[src/rtl/atc_pkg.sv]
// Shared definitions for the runway scheduler: runway FSM states,
// runway identifiers and the default occupancy length.
package atc_pkg;

    typedef enum logic [1:0] {
        FREE = 2'd0,
        OCC  = 2'd1,
        CLR  = 2'd2
    } rwy_state_t;

    localparam logic RWY_A = 1'b0;
    localparam logic RWY_B = 1'b1;

    localparam int OCC_CYCLES_DEF = 15;

endpackage

[src/rtl/runway_timer.sv]
// One runway: FREE -> OCC (OCC_CYCLES cycles) -> CLR (1 cycle) -> FREE.
// The runway is busy in OCC and CLR, so each grant blocks it for
// OCC_CYCLES+1 cycles. en=0 freezes state and counter.
module runway_timer
    import atc_pkg::*;
#(
    parameter int OCC_CYCLES = OCC_CYCLES_DEF
) (
    input  logic       clk,
    input  logic       rst_n,
    input  logic       en,
    input  logic       start,
    output logic       busy,
    output rwy_state_t state
);

    localparam int CNT_W = (OCC_CYCLES > 1) ? $clog2(OCC_CYCLES + 1) : 1;
    localparam logic [CNT_W-1:0] CNT_LAST = CNT_W'(OCC_CYCLES - 1);
    localparam logic [CNT_W-1:0] CNT_MAX  = CNT_W'(OCC_CYCLES);

    rwy_state_t       state_nxt;
    logic [CNT_W-1:0] cnt;
    logic [CNT_W-1:0] cnt_nxt;

    // Counter increment that sticks at its ceiling instead of wrapping.
    function automatic logic [CNT_W-1:0] sat_inc(input logic [CNT_W-1:0] v);
        return (v == CNT_MAX) ? v : v + CNT_W'(1);
    endfunction

    // State and occupancy counter registers; held while en is low.
    always_ff @(posedge clk or negedge rst_n) begin
        if (!rst_n) begin
            state <= FREE;
            cnt   <= '0;
        end else if (en) begin
            state <= state_nxt;
            cnt   <= cnt_nxt;
        end
    end

    // Next-state logic: the counter restarts from 0 on every new occupancy.
    always_comb begin
        state_nxt = state;
        cnt_nxt   = cnt;
        case (state)
            FREE: begin
                if (start) begin
                    state_nxt = OCC;
                    cnt_nxt   = '0;
                end
            end
            OCC: begin
                if (cnt >= CNT_LAST) state_nxt = CLR;
                else                 cnt_nxt   = sat_inc(cnt);
            end
            CLR:     state_nxt = FREE;
            default: state_nxt = FREE;
        endcase
    end

    assign busy = (state != FREE);

endmodule

[src/rtl/runway_scheduler.sv]
// Two-runway landing scheduler: round-robin arbitration over N_REQ level
// requests, one registered one-hot grant per cycle, runway A preferred.
module runway_scheduler
    import atc_pkg::*;
#(
    parameter int N_REQ      = 4,
    parameter int OCC_CYCLES = OCC_CYCLES_DEF
) (
    input  logic             clk,
    input  logic             rst_n,
    input  logic             en,
    input  logic [N_REQ-1:0] req,
    output logic [N_REQ-1:0] gnt,
    output logic             gnt_rwy,
    output logic             busy_a,
    output logic             busy_b,
    output logic             wait_o
);

    localparam int PTR_W = (N_REQ > 1) ? $clog2(N_REQ) : 1;

    logic             rst_sync_n;
    rwy_state_t       state_a;
    rwy_state_t       state_b;
    logic [N_REQ-1:0] prev_gnt;
    logic [N_REQ-1:0] elig;
    logic [N_REQ-1:0] gnt_nxt;
    logic [N_REQ-1:0] gnt_q;
    logic [PTR_W-1:0] ptr;
    logic [PTR_W-1:0] ptr_nxt;
    logic [PTR_W-1:0] win_idx;
    logic             found;
    logic             grant_ok;
    logic             rwy_sel;
    logic             start_a;
    logic             start_b;
    logic             wait_nxt;
    logic             gnt_rwy_q;

    // Index modulo N_REQ for a value below 2*N_REQ.
    function automatic logic [PTR_W-1:0] wrap_idx(input int v);
        int w;
        w = (v >= N_REQ) ? v - N_REQ : v;
        return PTR_W'(w);
    endfunction

    // Reset assertion is immediate; release is retimed by a single flop so
    // the first grant can land on the second edge after rst_n rises.
    always_ff @(posedge clk or negedge rst_n) begin
        if (!rst_n) rst_sync_n <= 1'b0;
        else        rst_sync_n <= 1'b1;
    end

    runway_timer #(.OCC_CYCLES(OCC_CYCLES)) u_rwy_a (
        .clk   (clk),
        .rst_n (rst_sync_n),
        .en    (en),
        .start (start_a),
        .busy  (busy_a),
        .state (state_a)
    );

    runway_timer #(.OCC_CYCLES(OCC_CYCLES)) u_rwy_b (
        .clk   (clk),
        .rst_n (rst_sync_n),
        .en    (en),
        .start (start_b),
        .busy  (busy_b),
        .state (state_b)
    );

    // Round-robin pick from ptr over requests not granted last cycle.
    always_comb begin
        elig    = req & ~prev_gnt;
        found   = 1'b0;
        win_idx = '0;
        for (int i = 0; i < N_REQ; i++) begin
            if (!found && elig[wrap_idx(int'(ptr) + i)]) begin
                found   = 1'b1;
                win_idx = wrap_idx(int'(ptr) + i);
            end
        end
        grant_ok = en && found && (state_a == FREE || state_b == FREE);
        rwy_sel  = (state_a == FREE) ? RWY_A : RWY_B;
        start_a  = grant_ok && (rwy_sel == RWY_A);
        start_b  = grant_ok && (rwy_sel == RWY_B);
        gnt_nxt  = '0;
        if (grant_ok) gnt_nxt[win_idx] = 1'b1;
        ptr_nxt  = wrap_idx(int'(win_idx) + 1);
        wait_nxt = (elig != '0) && busy_a && busy_b;
    end

    // Grant, pointer, previous-grant mask and wait registers; en=0 drops the
    // grant pulse but keeps the rest.
    always_ff @(posedge clk or negedge rst_sync_n) begin
        if (!rst_sync_n) begin
            gnt_q     <= '0;
            gnt_rwy_q <= 1'b0;
            prev_gnt  <= '0;
            ptr       <= '0;
            wait_o    <= 1'b0;
        end else if (en) begin
            gnt_q     <= gnt_nxt;
            gnt_rwy_q <= grant_ok & rwy_sel;
            prev_gnt  <= gnt_nxt;
            wait_o    <= wait_nxt;
            if (grant_ok) ptr <= ptr_nxt;
        end else begin
            gnt_q     <= '0;
            gnt_rwy_q <= 1'b0;
        end
    end

    assign gnt     = gnt_q;
    assign gnt_rwy = gnt_rwy_q;

endmodule
[config.mk]
export PLATFORM = ihp-sg13g2
export DESIGN_NAME = runway_scheduler
export DESIGN_NICKNAME = d
export VERILOG_FILES = /design/src/rtl/atc_pkg.sv /design/src/rtl/runway_timer.sv /design/src/rtl/runway_scheduler.sv
export SDC_FILE = /design/constraint.sdc
export NUM_CORES = 1
export LEC_CHECK = 0
export BUFFER_PORTS_ARGS = -buffer_cell sg13g2_buf_2
export CORE_AREA = 20 20 106 109
export CTS_CLUSTER_SIZE = 5
export DETAILED_ROUTE_END_ITERATION = 10
export DIE_AREA = 0 0 126 129
export GPL_ROUTABILITY_DRIVEN = 0
export MAX_ROUTING_LAYER = Metal4
export PLACE_DENSITY = 0.53
export SYNTH_ARGS = -nofsm -noshare
export SYNTH_HDL_FRONTEND = slang
export SYNTH_SLANG_ARGS = --single-unit
export TNS_END_PERCENT = 5
[constraint.sdc]
create_clock -name clk -period 1.8 [get_ports clk]
set_input_delay 0.09 -clock clk [delete_from_list [all_inputs] [get_ports clk]]
set_output_delay 0.09 -clock clk [all_outputs]
set_load 0.01 [all_outputs]
==> impl_results.md, run 1 <==
- Slowest stage delay, CP: 0.24 ns
- Hold_buf cts: 0
- Antenna violations before repair: 0
- Post-Route WL: 3339 um
- Hold Fails Final Rpt: 0
- Reg-to-Reg Start: u_rwy_a.state[1]
- Slew @ Worst Pin: 0.3560 ns
- Req. time, crit path: 1.86 ns
- Post_cts resized: 0
- Antenna viol nets, final: 0
- Fraction of layout cells with a size suffix above 1: 0.1972
- Final setup viols: 0
- Internal Pwr Total: 1332 uW
- Detailed Routing Iterations Pass 1: 4
- Residual DRC: 0
- Critical path peak fanout: 6
- Die Y: 129 um
- Reg2reg path depth: 6
- FILL cells: 483
- CTS Buf Count: 5
- Critical path type: reg -> reg
- Max Clock Freq: 888.1 MHz
- Max Slew Vio Count: 0
- DR WL Metal3: 1476 um
- Number of port buffers: 14
- WP buf/inv: 1
- Core ar.: 7105 sq um
- Vias in the first global route: 919
- Well Taps: 0
- Combinational share of power: 0.246
- CTS tree: done
- Die area: 16250 sq um
- Switching power share of the total: 0.2501
- Distinct cell type count after synthesis: 29
- Core Util, Final: 0.3317
- Synth warn: 1
- Post-CTS setup repair buffer count: 0
- Critical R2R Capture: prev_gnt[0]
- Synth-to-layout area growth: 9.992%
- Number of clock sinks: 25
- CP endpoint: prev_gnt[0]
- Top Family by Delay on Critical Path: simple AND/OR/NAND/NOR gates
- IO Count: 15
- R2R Setup Slk: 0.67 ns
- Ordered list of cells on the worst path: nor2_1 > inv_1 > nand2_1 > nand3_1 > nand2b_2 > o21ai_1
- First-pass GRT wire length: 5450 um
- Cell count along the critical path: 6
- Clock network power share: 0.128
- Run status: finished clean
- Clk root buf: buf_4
- Worst-skew pair later-pin latency: 0.19 ns
- Critical path endpoint category: flip-flop
- Startpoint types: flip-flop
- Die X: 126 um
- Uppermost layer routed: Metal4
- Metal2 WL: 1823 um
- Post-synthesis sequential area ratio: 0.5716
- Setup TNS: 0 ns
- Sw power: 444.4 uW
- Metal4 WL: 39 um
- Initial Utilization: 0.3016
- H-tree depth: 2
- Cell count after synthesis: 118
- FF+latch count, synth: 25
- Static leakage: 0.3016 uW
- Rows: 22
- Initial DRC count: 23
- GR Util All Layers: 0.04390
- Worst VDD drop: 5712 uV
- Setup Skew: 0.001304 ns
- Clk slew on worst S/H paths: 0.05 ns
- Register Area: 1225 sq um
- Max Root-Sink Buffers: 2
- Post-route clock period utilization: 0.6256
- Seq pwr share: 0.626
- Mapped cell area: 2143 sq um
- Final net count: 148
- Max Cap Violations: 0
- Global route overflow: 0
- DR WL/cell: 23.51 um
- Slowest CP cell: nand3_1
- Syn Nets: 125
- Hold Crit Class: in -> async
- Arr. time, crit path: 1.19 ns
- Syn Area/Cell: 18.16 sq um
- Power per cell area: 753.9 nW/um^2
- Multi-input gate area: 823.7 sq um
- Post-DP HPWL: 2582 um
- Fin crit period: 1.126 ns
- RSZ-0062 raised after global routing: no
- Max-fanout violation count: 0
- Vias: 855
- Worst setup path startpoint: u_rwy_a.state[1]
- Antenna diodes: 0
- Worst slew margin: 0.8580
- Largest net degree at the start of global routing: 9
- DR vias/cell: 6.021
worst min-delay path by stage:
stage | startpoint | to | depth (start not counted)
CTS | rst_n | rst_sync_n | 1
global placement | rst_n | rst_sync_n | 1
finish | rst_n | rst_sync_n | 1
detailed placement | rst_n | rst_sync_n | 1
floorplan | rst_n | rst_sync_n | 0
global route | rst_n | rst_sync_n | 1
cells in the final DEF, fill, tap and decap left out, drive strengths merged, types with 6 or more instances in the layout:
master | netlist | layout
buf | 2 | 23
nand2 | 9 | 9
nor2 | 8 | 8
inv | 10 | 13
o21ai | 10 | 10
dfrbpq | 25 | 25
nor2b | 8 | 8
a21o | 6 | 6
nand3 | 6 | 6
stage by stage:
step,total power [uW],area [sq um],setup WS (ns),hold WS [ns],cells
final,1777,2357,0.6740,0.05112,142
after CTS,1800,2357,0.6718,0.04193,142
after detailed placement,1571,2268,0.6905,0.2501,134
after floorplan,1434,2143,0.8311,0.1870,118
after global routing,1891,2357,0.5183,0.03484,142
after global placement,1557,2268,0.6875,0.2488,134
Yosys cell counts:
cell type,count,area share
xor2_1,1,0.0068
nor2b_2,4,0.024
nor2_1,8,0.027
nand3_1,6,0.025
and2_1,2,0.0085
buf_8,1,0.011
mux2_1,2,0.017
o21ai_1,10,0.042
nor2b_1,4,0.017
a21oi_1,5,0.021
nand2b_1,1,0.0042
xnor2_1,1,0.0068
inv_2,1,0.0034
buf_1,1,0.0034
a21o_1,6,0.036
nor3_1,3,0.013
or4_2,1,0.0076
nand2b_2,1,0.0068
or2_2,1,0.0051
tiehi,1,0.0034
a22oi_1,4,0.020
or3_1,1,0.0059
nand2_1,9,0.030
nand3b_1,5,0.030
inv_1,9,0.023
nand4_1,1,0.0051
and3_1,3,0.018
dfrbpq_1,25,0.57
nor3_2,1,0.0076
sequential cells by signal, indices dropped and copies added, names as in the netlist:
name and count:
gnt 4, gnt_rwy 1, prev_gnt 4, ptr 2, rst_sync_n 1, u_rwy_a.cnt 4, u_rwy_a.state 2, u_rwy_b.cnt 4
u_rwy_b.state 2, wait_o 1
power by group through the flow:
stage	Combinational, uW	Sequential [uW]	Clock [uW]
after global routing	501	1130	258
after CTS	446	1120	238
after global placement	438	1120	0
after detailed placement	446	1120	0
after floorplan	324	1110	0
final	438	1110	227
final cells by class:
type                       count  share of cell area
sequential                    25              0.5196
tie                            1            0.003079
inverter                      10             0.02386
clock inverter                 3            0.006928
timing repair buffer          18             0.06620
clock buffer                   5             0.03079
multi-input combinational     80              0.3495
worst reg2reg max path, stage by stage, from the launching register on:
cell      delay, ns
dfrbpq_1       0.21
nor2_1         0.11
inv_1          0.08
nand2_1        0.06
nand3_1        0.24
nand2b_2       0.21
o21ai_1        0.09
per-layer routing:
layer   vias to the layer above  global-route usage
Metal5                        -                   -
Metal4                        0                   0
Metal3                       11             0.05033
Metal2                      376             0.07904
Metal1                      468                   -
cells by family (layout without fill, tap and decap cells):
family	after synthesis	count (layout)	synth area share
flip-flops	25	25	0.5716
other	1	1	0.003387
XOR/XNOR	2	2	0.01355
AND/OR/NAND/NOR	51	51	0.2346
buffers and inverters	12	36	0.04065
multiplexers	2	2	0.01694
AO/OA/AOI/OAI	25	25	0.1193
No activity file was read; power rests on OpenSTA's default activity.
==> inputs of run 2 (changes only) <==
Settings changed: ABC_AREA set to 1, CORE_AREA 20 20 106 109 to 20 20 152 90, DIE_AREA 0 0 126 129 to 0 0 172 110.
Clock period 1.8 ns to 1.15 ns, I/O delays scaled along.
==> impl_results.md, run 2 <==
- Run status: complete, but fails checks
- Failing checks: setup timing
- Antenna violations before repair: 0 (unchanged)
- Sw power: 1215 uW (+170%)
- Core Util, Final: 0.3596 (+0.02788)
- Die X: 172 um (+37%)
- Slowest stage delay, CP: 0.20 ns (-0.04 ns)
- Core ar.: 8451 sq um (+19%)
- Antenna viol nets, final: 0 (unchanged)
- Top cells by instance count after synthesis: 49 x nand2_1, 28 x nand3_1, 25 x dfrbpq_1
- Worst slew margin: 0.9056 (+0.04762)
- Setup Skew: 0.005112 ns (+0.003808 ns)
- Well Taps: 0 (unchanged)
- Rows: 17 (-23%)
- Worst path most repeated cell: nand2_2
- Initial DRC count: 67 (+190%)
- Static leakage: 0.3508 uW (+16%)
- Max Root-Sink Buffers: 2 (unchanged)
- Max Cap Violations: 0 (unchanged)
- Req. time, crit path: 1.22 ns (-0.64 ns)
- Combinational share of power: 0.426 (+0.180)
- DR WL Metal3: 1611 um (+9.1%)
- Most frequent cell after synthesis: nand2_1
- Hold Crit Class: in -> async
- First-pass GRT wire length: 7401 um (+36%)
- H-tree depth: 2 (unchanged)
- Max Clock Freq: 825.9 MHz (-7.0%)
- Setup TNS: -0.5397 ns (-0.5397 ns)
- Main flop type after synthesis: dfrbpq_1
- DR vias/cell: 5.141 (-15%)
- Die area: 18920 sq um (+16%)
- Detailed Routing Iterations Pass 1: 4 (unchanged)
- Cell count after synthesis: 185 (+57%)
- Vias: 1239 (+45%)
- Synth-to-layout area growth: 18.12%
- Largest net degree at the start of global routing: 9 (unchanged)
- Fin crit period: 1.211 ns (+0.08477 ns)
- Worst VDD drop: 9082 uV (+59%)
- Hold Fails Final Rpt: 0 (unchanged)
- Most frequent cells in the layout: 45 x nand2_1, 33 x buf_1, 28 x nand3_1
- Max Slew Vio Count: 0 (unchanged)
- Hold_buf cts: 0 (unchanged)
- Initial Utilization: 0.3044 (+0.002839)
- RSZ-0062 raised after global routing: yes
- Pre-CTS setup slack: -0.09639 ns (-0.7869 ns)
- IO Count: 15 (unchanged)
- Final setup viols: 17 (+17)
- Clock network power share: 0.099 (-0.029)
- Syn Nets: 192 (+54%)
- Mapped cell area: 2573 sq um (+20%)
- Yosys top cell by area: dfrbpq_1
- CTS Buf Count: 5 (unchanged)
- Final Worst Setup Slack: -0.06076 ns (-0.7348 ns)
- Post-DP HPWL: 3387 um (+31%)
- Critical path endpoint category: flip-flop
- Vias in the first global route: 1311 (+43%)
- Number of clock sinks: 25 (unchanged)
- Distinct cell type count after synthesis: 23 (-21%)
- Metal4 WL: 97 um (+150%)
- GR Util All Layers: 0.04605 (+0.002154)
- Critical path peak fanout: 8 (+2)
- Post-route clock period utilization: 1.053 (+0.4273)
- Global route overflow: 0 (unchanged)
- Ordered list of cells on the worst path: buf_2 > nand3_1 > nand2_2 > nor2_2 > nand2_2 > nand2_2 > o21ai_1 > nand3_1 > buf_4 > o21ai_1
- Power per cell area: 1203 nW/um^2 (+60%)
- Seq pwr share: 0.475 (-0.151)
- Post-Route WL: 4188 um (+25%)
- Yosys top cell area share: 0.4760 (-0.09557)
- Antenna diodes: 0 (unchanged)
- Slew @ Worst Pin: 0.2366 ns (-0.1194 ns)
- Synth warn: 1 (unchanged)
- Critical path type: reg -> reg
- DR WL/cell: 17.38 um (-26%)
- Startpoint types: flip-flop
- Max-fanout violation count: 0 (unchanged)
- Clk slew on worst S/H paths: 0.05 ns (about the same)
- CTS tree: done
- Arr. time, crit path: 1.28 ns (+0.09 ns)
- Syn Area/Cell: 13.91 sq um (-23%)
- FF+latch count, synth: 25 (unchanged)
- Ranking of synthesized cells by area: dfrbpq_1 48%, nand2_1 14%, nand3_1 9.9%, o21ai_1 5.3%, inv_1 4.9%
- Worst-skew pair later-pin latency: 0.20 ns (about the same)
- Clk root buf: buf_4
- Number of port buffers: 14 (unchanged)
- Slowest CP cell: dfrbpq_2
- Commonest non-fill, non-tap cell in the layout: nand2_1
- Metal2 WL: 2479 um (+36%)
- Final net count: 247 (+67%)
- Die Y: 110 um (-15%)
- Residual DRC: 0 (unchanged)
- Post-synthesis sequential area ratio: 0.4760 (-0.09557)
- Fraction of layout cells with a size suffix above 1: 0.1743 (-0.02291)
- Internal Pwr Total: 2440 uW (+83%)
- Switching power share of the total: 0.3323 (+0.08218)
## run 2: changes by cell type after synthesis, moves of 3 or more
cell,before,now
nor2b_2,4,0
a22oi_1,4,0
o21ai_1,10,15
and3_1,3,0
nand2_2,0,6
a21o_1,6,0
inv_1,9,23
nor2_1,8,17
nand3_1,6,28
nand3b_1,5,0
nand2_1,9,49
## run 2: final timing paths
kind | startpoint | slack, ns | cells past startpoint | end
max | ptr[0] | -0.06 | 10 | u_rwy_b.cnt[0]
min | rst_n | 0.01 | 1 | rst_sync_n
min reg2reg | prev_gnt[0] | 0.30 | 2 | prev_gnt[0]
max reg2reg | ptr[0] | -0.06 | 10 | u_rwy_b.cnt[0]
max in group asynchronous | rst_sync_n | 0.40 | 1 | gnt[1]
min in group clk | en | 0.04 | 2 | u_rwy_a.state[1]
## run 2: kinds of logic after synthesis
logic type,synth area share
compound gates,0.07264
xor+xnor,0.005642
buf+inv,0.09732
flops,0.4760
other cells,0.002821
simple gates,0.3456
## run 2: timing repair
action,CTS,global route
pin swaps,12,3
endpoints found under the setup margin,18,21
gates resized for setup,7,1
gates cloned,0,0
setup buffers,4,0
## run 2: layout make-up
class	instances	area, sq um
Fill cell	554	5412
Clock buffer	5	72.58
Multi-Input combinational cell	130	1112
Sequential cell	25	1227
Inverter	26	181.4
Clock inverter	3	16.33
Timing Repair Buffer	51	422.8
Tie cell	1	7.258
## run 2: layer usage
metal	track usage	share of wire
Metal3	0.04731	0.38
Metal4	0	0.023
Metal2	0.09052	0.59
Metal5	-	0
## run 2: stage by stage
step           cells  power (uW)  area [sq um]  hold WS [ns]
2_1_floorplan    185        2761          2573        0.1545
3_3_place_gp     229        3240          2896        0.2176
5_1_grt          241        3950          3039     0.0002660
4_1_cts          241        3682          3035      0.009643
6_report         241        3655          3039       0.01400
3_5_place_dp     229        3257          2896        0.2172
## run 2: worst max-delay path, delay by kind of cell (launching register included)
family,cells,cell delay (ns)
compound gates,2,0.20
flops,1,0.20
simple gates,6,0.49
buf+inv,2,0.21
## run 2: power groups by stage
stage	combinational [uW]	clock, uW	sequential, uW
finish	1560	363	1730
global route	1790	400	1760
CTS	1570	373	1740
detailed placement	1500	0	1750
global placement	1490	0	1750
floorplan	1010	0	1750
==> inputs of run 3 (changes only) <==
Settings changed: CORE_AREA 20 20 152 90 to 20 20 90 93, DIE_AREA 0 0 172 110 to 0 0 110 113, PLACE_DENSITY 0.53 to 0.82, SLEW_MARGIN set to 20.
==> impl_results.md, run 3 (synthesis gave the netlist of run 2 again) <==
- Run status: complete, but fails checks
- Failing checks: setup timing
- Power per cell area: 1241 nW/um^2 (+3.2%)
- Setup Skew: 0.002836 ns (-0.002276 ns)
- Number of port buffers: 14 (unchanged)
- Reg-to-Reg Start: ptr[0]
- RSZ-0062 raised after global routing: yes
- IO Count: 15 (unchanged)
- Reg2reg path depth: 12 (+2)
- H-tree depth: 2 (unchanged)
- Worst slew margin: 0.9161 (+0.01050)
- Hold Crit Class: in -> async
- Rows: 18 (+1)
- Well Taps: 0 (unchanged)
- Residual DRC: 0 (unchanged)
- Critical R2R Capture: u_rwy_b.cnt[2]
- Worst hold slack: 0.01899 ns (+0.004992 ns)
- Static leakage: 0.1210 uW (-66%)
- Die area: 12430 sq um (-34%)
- Final setup viols: 18 (+1)
- Core ar.: 4736 sq um (-44%)
- Commonest non-fill, non-tap cell in the layout: nand2_1
- DR WL/cell: 17.91 um (+3.1%)
- Critical path peak fanout: 8 (unchanged)
- Most frequent cells in the layout: 35 x nand2_1, 29 x buf_1, 28 x nand3_1
- Startpoint types: flip-flop
- Ordered list of cells on the worst path: buf_8 > inv_16 > buf_2 > nand2_2 > nand2_1 > nor2_2 > nand2_2 > nand2_2 > o21ai_1 > nand3_1 > buf_4 > o21ai_1
- Detailed Routing Iterations Pass 1: 4 (unchanged)
- GR Util All Layers: 0.07346 (+0.02741)
- Critical path endpoint category: flip-flop
- Worst VDD drop: 9236 uV (+1.7%)
- Max Cap Violations: 0 (unchanged)
- Clk root buf: buf_4
- Largest net degree at the start of global routing: 9 (unchanged)
- Pre-CTS setup slack: -0.09657 ns (-0.0001779 ns)
- Critical path type: reg -> reg
- Worst path most repeated cell: nand2_2
- Antenna diodes: 0 (unchanged)
- Cell count along the critical path: 12 (+2)
- Max Clock Freq: 811.7 MHz (-1.7%)
- Total power: 3826 uW (+4.7%)
- Post-route clock period utilization: 1.071 (+0.01849)
- Global route overflow: 0 (unchanged)
- Design Area, Final: 3083 sq um (+1.4%)
- Die Y: 113 um (+2.7%)
- WP buf/inv: 4 (+2)
- FILL cells: 243 (-56%)
- Max Slew Vio Count: 0 (unchanged)
- R2R Setup Slk: -0.08 ns (-0.02 ns)
- Slew @ Worst Pin: 0.2103 ns (-0.02632 ns)
- Antenna violations before repair: 0 (unchanged)
- Post-DP HPWL: 3414 um (+0.80%)
- Worst-skew pair later-pin latency: 0.19 ns (about the same)
- Hold_buf cts: 0 (unchanged)
- CP endpoint: u_rwy_b.cnt[2]
- Final net count: 245 (-0.81%)
- Fin crit period: 1.232 ns (+0.02127 ns)
- CTS tree: done
- First-pass GRT wire length: 7322 um (-1.1%)
- Initial DRC count: 69 (+3.0%)
- Arr. time, crit path: 1.29 ns (about the same)
- Die X: 110 um (-36%)
- Fraction of layout cells with a size suffix above 1: 0.2427 (+0.06840)
- Post-DP Area: 2883 sq um (-0.44%)
- Hold Fails Final Rpt: 0 (unchanged)
- Clk slew on worst S/H paths: 0.05 ns (about the same)
- Antenna viol nets, final: 0 (unchanged)
- Slowest stage delay, CP: 0.20 ns (about the same)
- DR vias/cell: 5.460 (+6.2%)
- Post-Route WL: 4281 um (+2.2%)
- Vias in the first global route: 1371 (+4.6%)
- Initial Utilization: 0.5433 (+0.2389)
- Top Family by Delay on Critical Path: simple AND/OR/NAND/NOR gates
- Max Root-Sink Buffers: 2 (unchanged)
- CTS Buf Count: 5 (unchanged)
- Vias: 1305 (+5.3%)
- Number of clock sinks: 25 (unchanged)
- Max-fanout violation count: 0 (unchanged)
- Worst setup path startpoint: ptr[0]
- Final Worst Setup Slack: -0.08203 ns (-0.02127 ns)
- Synth-to-layout area growth: 19.82%
- Req. time, crit path: 1.21 ns (about the same)
- Slowest CP cell: dfrbpq_2
## run 3: cell types whose count changed in the layout (fill, tap and decap cells not counted)
cell,change
nor2_1,-2
buf_2,+2
buf_1,-4
a21oi_2,+2
nand2_1,-10
a21oi_1,-2
nor2_2,+2
nand2_2,+10
## run 3: where the power goes
group / switching, uW / total [uW] / internal [uW]
Clock: 180 / 348 / 168
Sequential: 135 / 1750 / 1610
Combinational: 1020 / 1730 / 715
## run 3: area by class of cell
type | count | area [sq um] | area share
Sequential cell | 25 | 1227 | 0.3979
Multi-Input combinational cell | 130 | 1167 | 0.3785
Timing Repair Buffer | 49 | 411.9 | 0.1336
Inverter | 26 | 181.4 | 0.05886
Clock buffer | 5 | 72.58 | 0.02354
Clock inverter | 3 | 16.33 | 0.005297
Tie cell | 1 | 7.258 | 0.002354
## run 3: repair_timing
| item | 4_1_cts | 5_1_grt |
|---|---|---|
| gates resized for setup | 7 | 16 |
| pin swaps | 4 | 9 |
| setup endpoints to repair | 19 | 21 |
| setup buffers | 1 | 3 |
## run 3: through the flow
stage	TNS, ns	util	std cells
4_1_cts	-0.5805	0.6341	236
5_1_grt	-2.902	0.6510	239
3_3_place_gp	-0.1945	0.6088	227
3_5_place_dp	-0.9149	0.6088	227
6_report	-0.7664	0.6510	239
2_1_floorplan	0	-	185
## run 3: worst min path at each step
stage | from | end | slack (ns)
after floorplan | rst_n | rst_sync_n | 0.15
final | rst_n | rst_sync_n | 0.02
after global placement | rst_n | rst_sync_n | 0.22
after global routing | rst_n | rst_sync_n | 0.003
after CTS | rst_n | rst_sync_n | 0.01
after detailed placement | rst_n | rst_sync_n | 0.22
## run 3: per-layer routing
metal   global-route usage  vias to the layer above  part of all wire  routed length (um)
Metal5                   -                        -                 0                   0
Metal4                   0                        0             0.015                  64
Metal3             0.08247                       22              0.44                1873
Metal2              0.1344                      568              0.55                2343
Metal1                   -                      715                 -                   -
## run 3: worst register-to-register path: stages (launching register included)
cell and delay, ns:
dfrbpq_2 0.20, buf_8 0.10, inv_16 0.03, buf_2 0.07
nand2_2 0.05, nand2_1 0.06, nor2_2 0.04, nand2_2 0.05
nand2_2 0.05, o21ai_1 0.11, nand3_1 0.12, buf_4 0.12
o21ai_1 0.09
